$ cat config.mk
export PLATFORM = ihp-sg13g2
export DESIGN_NAME = uart_packet_deframer
export DESIGN_NICKNAME = d
export VERILOG_FILES = /design/src/rtl/uart_packet_deframer.sv
export SDC_FILE = /design/constraint.sdc
export NUM_CORES = 1
export LEC_CHECK = 0
export BUFFER_PORTS_ARGS = -buffer_cell sg13g2_buf_2
export CAP_MARGIN = 20
export CORE_MARGIN = 20
export CORE_UTILIZATION = 39
export CTS_BUF_LIST = sg13g2_buf_8 sg13g2_buf_16
export CTS_CLUSTER_SIZE = 4
export DETAILED_ROUTE_END_ITERATION = 8
export PLACE_DENSITY_LB_ADDON = 0.12
export SLEW_MARGIN = 15
export SYNTH_ARGS = -nofsm -noshare
export SYNTH_HDL_FRONTEND = slang
export SYNTH_SLANG_ARGS = --single-unit
$ cat constraint.sdc
create_clock -name clk_i -period 1.7 [get_ports clk_i]
set_input_delay 0.34 -clock clk_i [delete_from_list [all_inputs] [get_ports clk_i]]
set_output_delay 0.34 -clock clk_i [all_outputs]
set_load 0.01 [all_outputs]
$ cat src/rtl/uart_packet_deframer.sv
// Packet deframer: parses opcode/reserved/length header from a byte stream and
// reassembles the payload into big-endian 32-bit words tagged with opcode and last.
module uart_packet_deframer #(
    parameter logic [15:0] max_len_p = 16'hFFFF
) (
    input  logic        clk_i,
    input  logic        rst_ni,
    input  logic [7:0]  rx_data_i,
    input  logic        rx_valid_i,
    output logic        rx_ready_o,
    output logic [7:0]  opcode_o,
    output logic [31:0] word_o,
    output logic        last_o,
    output logic        valid_o,
    input  logic        ready_i,
    output logic        busy_o,
    output logic        error_o
);

    typedef enum logic [2:0] {IDLE, RSVD, LEN_LO, LEN_HI, PAYLOAD} state_e;

    state_e      state_q;
    logic [7:0]  opc_q;
    logic [7:0]  len_lo_q;
    logic [13:0] words_left_q;
    logic [1:0]  byte_cnt_q;
    logic [23:0] shreg_q;
    logic [31:0] word_q;
    logic [7:0]  opcode_q;
    logic        last_q;
    logic        valid_q;
    logic        error_q;

    logic        rx_fire;
    logic [15:0] len_d;
    logic [15:0] len_m4;
    logic        len_ok;

    // Only the word-completing byte can stall, and only if the held word is not draining.
    assign rx_ready_o = (state_q != PAYLOAD) || (byte_cnt_q != 2'd3) || !valid_q || ready_i;
    assign rx_fire    = rx_valid_i && rx_ready_o;

    assign len_d  = {rx_data_i, len_lo_q};
    assign len_m4 = len_d - 16'd4;
    assign len_ok = (len_d >= 16'd8) && (len_d[1:0] == 2'b00) && (len_d <= max_len_p);

    always_ff @(posedge clk_i or negedge rst_ni) begin
        if (!rst_ni) begin
            state_q      <= IDLE;
            opc_q        <= '0;
            len_lo_q     <= '0;
            words_left_q <= '0;
            byte_cnt_q   <= '0;
            shreg_q      <= '0;
            word_q       <= '0;
            opcode_q     <= '0;
            last_q       <= 1'b0;
            valid_q      <= 1'b0;
            error_q      <= 1'b0;
        end else begin
            error_q <= 1'b0;
            if (valid_q && ready_i) valid_q <= 1'b0;
            if (rx_fire) begin
                case (state_q)
                    IDLE: begin
                        opc_q   <= rx_data_i;
                        state_q <= RSVD;
                    end
                    RSVD: state_q <= LEN_LO;
                    LEN_LO: begin
                        len_lo_q <= rx_data_i;
                        state_q  <= LEN_HI;
                    end
                    LEN_HI: begin
                        if (len_ok) begin
                            words_left_q <= len_m4[15:2];
                            byte_cnt_q   <= 2'd0;
                            state_q      <= PAYLOAD;
                        end else begin
                            error_q <= 1'b1;
                            state_q <= IDLE;
                        end
                    end
                    PAYLOAD: begin
                        shreg_q    <= {shreg_q[15:0], rx_data_i};
                        byte_cnt_q <= byte_cnt_q + 2'd1;
                        if (byte_cnt_q == 2'd3) begin
                            // A load wins over a same-cycle drain, so valid stays high.
                            word_q       <= {shreg_q, rx_data_i};
                            opcode_q     <= opc_q;
                            last_q       <= (words_left_q == 14'd1);
                            valid_q      <= 1'b1;
                            words_left_q <= words_left_q - 14'd1;
                            if (words_left_q == 14'd1) state_q <= IDLE;
                        end
                    end
                    default: state_q <= IDLE;
                endcase
            end
        end
    end

    assign word_o   = word_q;
    assign opcode_o = opcode_q;
    assign last_o   = last_q;
    assign valid_o  = valid_q;
    assign error_o  = error_q;
    assign busy_o   = (state_q != IDLE);

endmodule

==> impl_summary.md, run 1 <==
Status
The run finished, with violations left. The checks that failed: fanout limit.

Finish
After routing the design area is between 9000 and 10,000 um^2. The share of the core filled with cells is a little under half. The area added between synthesis and finish is 18.0%. The antenna diode count is 0. In the final design database the tool counted just under 500 nets. In the final layout, the share of cells above drive strength 1 is 17.6%.

Global route
Global routing consumed, over all layers together, under 10% of the routing resources. The Metal3 track demand over resource is slightly above 10%. The number of global-route vias before repair is roughly 3,300. The Metal4 track demand over resource is 0%. Entering global routing, the biggest net connects 17 pins. The total overflow left after global routing is 0. The number of antenna violations at the first check in global routing is 0. The first global-routing pass estimated ~23 mm of wire. The Metal2 demand-to-capacity share in global routing is around 15%.

The most used routing layer is Metal2.

Timing
The number of max-fanout violations in the final report is 1. The upper clock frequency limit is between 0.6 and 0.7 GHz. The max-slew violation count is 0. The portion of the clock cycle consumed by the worst path in the final layout is approximately 90%. Adding up every negative setup slack in the final design gives 0 ns. The minimum clock period after layout is roughly 1.5 ns. The worst hold margin is ~0.27 ns. The setup violation total in the final timing report is 0.

The setup clock skew after layout is about 0.012 ns. In the post-route analysis, the smallest setup slack over all paths is around 0.17 ns. Headroom to the max-slew limit came out at between 80% and 90%. The measured slew at the worst slew-check pin is approximately 0.31 ns. Setup repair after global routing left no endpoint under its margin. The number of hold violations in the final report came to 0.

Critical path
In this design, the stage delay of the slowest critical-path cell is 0.25 ns. The number of cells on the worst reg-to-reg path is 5. STA classifies the critical path endpoint as a primary output. On the critical path, the stage with the largest delay is an instance of sg13g2_dfrbpq_1. The flop-to-flop setup slack is approximately 0.27 ns. The critical path goes through nor2_2, nand2_1, or2_1, buf_2. The critical path data arrival time is 1.19 ns. In this run the worst setup path begins at state_q[0]. The startpoint of the most critical register-to-register path is state_q[0]. The data required time at the worst endpoint is roughly 1.4 ns.

The endpoint identified for the worst register-to-register timing path is shreg_q[13]. The maximum net fanout on the critical path is 8. The startpoint type of the worst setup path is a flop. By startpoint and endpoint, the worst setup path is classified as reg2out. Following the worst setup path forward leads to its endpoint at rx_ready_o.

Clock tree
The number of buffers on the longest clock path is 2. CTS built an H-tree with a depth of 4. The post-CTS setup buffer count is 0.

The insertion delay of the later-clocked pin in the worst-skew pair is 0.30 ns. CTS saw 102 sinks. The count of hold-fix buffers inserted at cts is 0. The clock tree from TritonCTS is done. The clock-pin slew reported for the worst setup and hold paths after clock tree synthesis is 0.03 ns. CTS placed an instance of sg13g2_buf_8 at the clock tree root. The total clock buffers created by CTS is 17. The count of instances resized after the clock tree is built is 0.

Power
The maximum resistive drop on vdd is 5000 uV. In this run the power density over the cells is 764 nW/um^2. The total leakage power is just over 700 nW.

Place
Detailed placement finished with a half-perimeter wire length of around 11 mm. The congestion estimate from routability-driven global placement came to around 0.48. The count of port buffers added during placement is between 50 and 60. The setup slack after placement is 0.153 ns. The standard cell area after detailed placement is between 8000 and 9000 um^2.

Floorplan
The chip height is between 150 and 200 um. From left edge to right edge, the die measures between 150 and 200 um. The placement row count is 37. The die area is 34,300 um^2. The flow inserted 0 tap cells. The starting density of the core is 40.6%. In this run the count of I/O pins placed on the die edge is 57.

After floorplanning, the core was sized to cover approximately 20,000 um^2.

Synthesis
The warning count from the yosys run is 1. A synthesized cell averages 22.4 um^2. Summing the sequential cell areas from Yosys gives 60.7% of the chip area. In the synthesized netlist, the number of instances is 367. The count of cell types in the netlist is 33.

The top cell type by area accounts for 60.7% of the synthesized area. The dominant register cell in the synthesized netlist is sg13g2_dfrbpq_1. The largest area contributor in the netlist is sg13g2_dfrbpq_1. The number of synthesized register bits is a little over 100. Sorting the synthesized cells by how often they occur yields sg13g2_dfrbpq_1, sg13g2_mux2_1, sg13g2_o21ai_1. When the netlist entered floorplanning its net count stood at 379. Summing every instance area after synthesis gives about 8200 um^2. After synthesis, the cell types taking the most area are sg13g2_dfrbpq_1, sg13g2_mux2_1, sg13g2_o21ai_1. The most common cell in the synthesized netlist is sg13g2_dfrbpq_1.

Route
In the routed design, unresolved DRC markers number 0. Across all layers, the routed design uses approximately 3,000 vias. The detailed-route wire length is around 15 mm. The via density per instance is around 6.5. The number of design-rule violations left by the first detailed-router iteration is approximately 140.

Dividing the detail-routed wire length by the instance count gives 31.5 um. The detailed-router iteration count before antenna repair is 4. In this run the remaining antenna-violating nets after routing total 0.

Job
Across the run, the number of max-cap violations was 0.

Min path
The class of the tightest hold or removal check is in2reg.
report_power, final:
group | internal, W | switching, W
Sequential | 0.00406 | 0.000323
Clock | 0.00143 | 0.000711
Combinational | 0.000469 | 0.000448
cell type report:
type                       instances  area, um^2
clock inverter                    10        54.4
timing repair buffer             104         887
multi-input combinational        236        2990
inverter                           8        43.5
sequential                       102        5000
fill                            1133       10600
clock buffer                      17         749
flip-flops by register name, summed over array words and instances, names as in the netlist:
name          cells
opcode_o          8
valid_o           1
opc_q             8
len_lo_q          8
state_q           3
error_o           1
shreg_q          24
last_o            1
words_left_q     14
byte_cnt_q        2
word_o           32
cells by family after synthesis:
family	share of synthesized area, %
XOR/XNOR	1.59
AND/OR/NAND/NOR	10.6
flip-flops	60.7
multiplexers	17.0
buffers and inverters	3.02
AO/OA/AOI/OAI	7.16
critical path: cells and delay by family, from the launching register on:
kind | cells | cell delay (ns)
DFF | 1 | 0.25
and+or+nand+nor | 3 | 0.56
buffers and inverters | 1 | 0.08
metal layers:
metal,wire (um),up-vias
Metal5,0,-
Metal1,-,1612
Metal4,174,0
Metal3,7090,43
Metal2,7760,1427
how the worst min path moves through the flow:
stage	cells past startpoint	slack, ns	from	end
after floorplan	2	0.26	opc_q[3]	opc_q[3]
after global placement	2	0.28	opc_q[4]	opc_q[4]
after detailed placement	2	0.28	opc_q[3]	opc_q[3]
after CTS	2	0.25	rx_data_i[4]	shreg_q[4]
after global routing	2	0.24	rx_data_i[4]	shreg_q[4]
final	2	0.27	rx_data_i[4]	shreg_q[4]
stage by stage:
stage	total power, W	cells
after global routing	0.00771	477
final	0.00743	477
after CTS	0.00749	477
after detailed placement	0.00532	450
after floorplan	0.00500	367
after global placement	0.00531	450
layout by cell type, fill, tap and decap left out, types with 6 or more instances in the layout:
cell type          n
sg13g2_a21oi_1    14
sg13g2_and2_1      6
sg13g2_and4_1      6
sg13g2_buf_1      42
sg13g2_buf_16     16
sg13g2_buf_2      60
sg13g2_dfrbpq_1  102
sg13g2_inv_1      18
sg13g2_mux2_1     77
sg13g2_nand2_1    16
sg13g2_nand3_1     9
sg13g2_nand4_1     6
sg13g2_nor2_1     11
sg13g2_nor3_1      7
sg13g2_nor4_1      6
sg13g2_o21ai_1    36
No activity file was read; power rests on OpenSTA's default activity.
==> run 2: changes to the inputs <==
--- a/config.mk
+++ b/config.mk
@@ -7,11 +7,11 @@
 export LEC_CHECK = 0
 export BUFFER_PORTS_ARGS = -buffer_cell sg13g2_buf_2
 export CAP_MARGIN = 20
-export CORE_MARGIN = 20
 export CORE_UTILIZATION = 39
 export CTS_BUF_LIST = sg13g2_buf_8 sg13g2_buf_16
 export CTS_CLUSTER_SIZE = 4
 export DETAILED_ROUTE_END_ITERATION = 8
+export GPL_TIMING_DRIVEN = 0
 export PLACE_DENSITY_LB_ADDON = 0.12
 export SLEW_MARGIN = 15
 export SYNTH_ARGS = -nofsm -noshare
==> impl_summary.md, run 2 (synthesis gave the netlist of run 1 again) <==
Clock tree
The clock net sink count is ~100. CTS built an H-tree with a depth of 4. The number of buffers on the longest clock path is 2.

TritonCTS built the clock tree. The root buffer cell is sg13g2_buf_8. The insertion delay of the later-clocked pin in the worst-skew pair is a little under 0.3 ns. The clock-pin slew reported for the worst setup and hold paths after clock tree synthesis is 0.03 ns. TritonCTS created 17 clock buffers.

The count of hold-fix buffers inserted at cts is 0.

Floorplan
In this run the count of I/O pins placed on the die edge is 57. The width of the chip is roughly 180 um. The placement row count is 38.

In this run the standard cell core region covers 20,800 um^2. The chip height is ~180 um. For this configuration, the core starts out at a cell density of between 30% and 40%. The floorplan step defined a die boundary enclosing about 33,000 um^2.

During tapcell insertion the tool placed 0 well taps.

Timing
The setup violation total in the final timing report is 0. The number of max-fanout violations in the final report was 1. The measured slew at the worst slew-check pin is about 0.36 ns.

The portion of the clock cycle consumed by the worst path in the final layout is between 90 and 100%. The upper clock frequency limit is between 0.6 and 0.7 GHz. The minimum clock period after layout is between 1.5 and 2 ns. The max-slew violation count was 0. The final sum of negative setup slack is 0 ns. Across the routed clock network, the largest skew measured is approximately 0.0033 ns. The number of hold violations in the final report is 0. The max-slew headroom at the worst pin is 85.7%. The setup slack after layout is about 0.15 ns.

Finish
Compared with the post-synthesis result, the final layout area differs by 19.6%. The leading cell type in the layout, fill and taps excluded is sg13g2_dfrbpq_1. The post-route netlist has about a fifth of its cells at a drive strength greater than 1. The final-layout fill cell count is 1,164. The library cells used most frequently in the layout, excluding fill and tap cells, are sg13g2_dfrbpq_1, sg13g2_mux2_1, sg13g2_buf_2. The number of antenna diodes in the final layout is 0. The number of flip-flops under the largest register name is 32. The number of nets at the end of the flow is between 400 and 500.

Global route
Entering global routing, the biggest net connects 17 pins. The first global-routing pass estimated ~24 mm of wire. For this run the aggregate overflow at the end of global routing stands at 0. Global routing used approximately 6.6% of the available tracks.

The number of global-route vias before repair is approximately 3,400. The number of antenna violations at the first check in global routing is 0.

Route
The number of remaining DRC errors is 0. In the routed layout, each cell is associated on average with a via count of 6.43. The average routed wire per standard cell is roughly 31 um. After detailed routing, the total wire length is approximately 15 mm. The routed design uses just under 7 mm of Metal3 wire. For this run, the detailed router's first-pass iteration total came to 4. In this run the remaining antenna-violating nets after routing total 0. The overall via count from detail_route is 3,144. The number of design-rule violations left by the first detailed-router iteration is 148. The wire length on Metal2 is between 8 and 9 mm. The routed length on Metal4 is slightly above 300 um.

Critical path
The type of the setup path with the least slack is reg2reg. The flop-to-flop setup slack is approximately 0.15 ns. The critical path data arrival time is between 1.5 and 2 ns. The cell count of the worst reg-to-reg path is 10. STA puts the critical path data required time at 1.84 ns.

STA classifies the critical path endpoint as a flop. In this run the critical register-to-register path is captured at words_left_q[12]. Of all nets on the critical path, the largest fanout is 8. The worst register-to-register path begins at state_q[1]. The startpoint type of the worst setup path is a flop.

Power
VDD sags by at most roughly 5600 uV. The power density over the cells is about 760 nW/um^2. The total leakage power is 756 nW.

Min path
The origin of the worst min-delay path is rx_data_i[1]. The cell count of the worst hold path is 2. The sink of the worst hold path is len_lo_q[1].

The min-delay analysis places its worst path in the category in2reg.

Place
The final estimated routing congestion in global placement is 0.477. The sum of net half-perimeters after detailed placement is about 12 mm. The setup slack after placement is -0.177 ns.

Port buffering added between 50 and 60 buffers.

Status
The run finished, with violations left. The final reports fail on fanout limit.

Job
Max-cap violations in this run came to 0.
==> run 2: changes by cell type in the layout (fill, tap and decap cells not counted), sizes merged <==
cell,before,now
buf,121,133
==> run 2: final cells by class <==
| class | instances | area (um^2) | area share, % |
|---|---|---|---|
| Clock buffer | 17 | 749 | 7.61 |
| Multi-Input combinational cell | 236 | 2990 | 30.4 |
| Clock inverter | 10 | 54.4 | 0.553 |
| Inverter | 8 | 43.5 | 0.442 |
| Sequential cell | 102 | 5000 | 50.8 |
| Timing Repair Buffer | 95 | 804 | 8.16 |
| Buffer | 21 | 205 | 2.08 |
==> run 2: timing repair <==
item                                    4_1_cts  5_1_grt
gates cloned                                  0        0
resized for setup                             1        7
pin swaps                                     0        2
setup buffers                                 0        5
endpoints found under the setup margin        8       27
==> run 2: worst max path at each step <==
stage	depth (start not counted)	slack [ns]	endpoint	from
2_1_floorplan	7	0.39	words_left_q[0]	rx_data_i[1]
3_3_place_gp	1	-0.20	word_o[24]	rst_ni
3_5_place_dp	10	-0.18	words_left_q[12]	rx_valid_i
4_1_cts	9	0.007	shreg_q[19]	state_q[0]
5_1_grt	10	-0.01	words_left_q[12]	state_q[1]
6_report	10	0.15	words_left_q[12]	state_q[1]
==> run 2: layer usage <==
metal | part of all wire, % | vias up | track usage, %
Metal1 | - | 1637 | -
Metal2 | 53 | 1466 | 16.4
Metal3 | 45 | 41 | 10.5
Metal4 | 2.0 | 0 | 0
Metal5 | 0 | - | 0
==> run 2: per-stage QoR <==
step	cells	total power [W]	cell area, um^2	hold WS, ns	utilization [%]
global placement	422	0.00531	8740	0.276	42.0
finish	489	0.00750	9850	0.247	47.3
CTS	484	0.00752	9800	0.235	47.0
detailed placement	457	0.00536	8990	0.278	43.2
global route	489	0.00779	9850	0.231	47.3
floorplan	367	0.00500	8240	0.262	-
==> run 2: where the power goes <==
group	switching, W	internal, W	total (W)
Sequential	0.000299	0.00406	0.00436
Combinational	0.000491	0.000506	0.000997
Clock	0.000715	0.00142	0.00214
Total	0.00151	0.00599	0.00750
==> run 2: worst max-delay path: stages (launching register included) <==
cell             delay, ns
sg13g2_dfrbpq_2       0.21
sg13g2_nor2_2         0.13
sg13g2_buf_1          0.10
sg13g2_nand4_1        0.10
sg13g2_buf_2          0.12
sg13g2_buf_2          0.15
sg13g2_o21ai_1        0.12
sg13g2_buf_2          0.14
sg13g2_buf_2          0.13
sg13g2_nor2_1         0.05
sg13g2_nor4_1         0.15
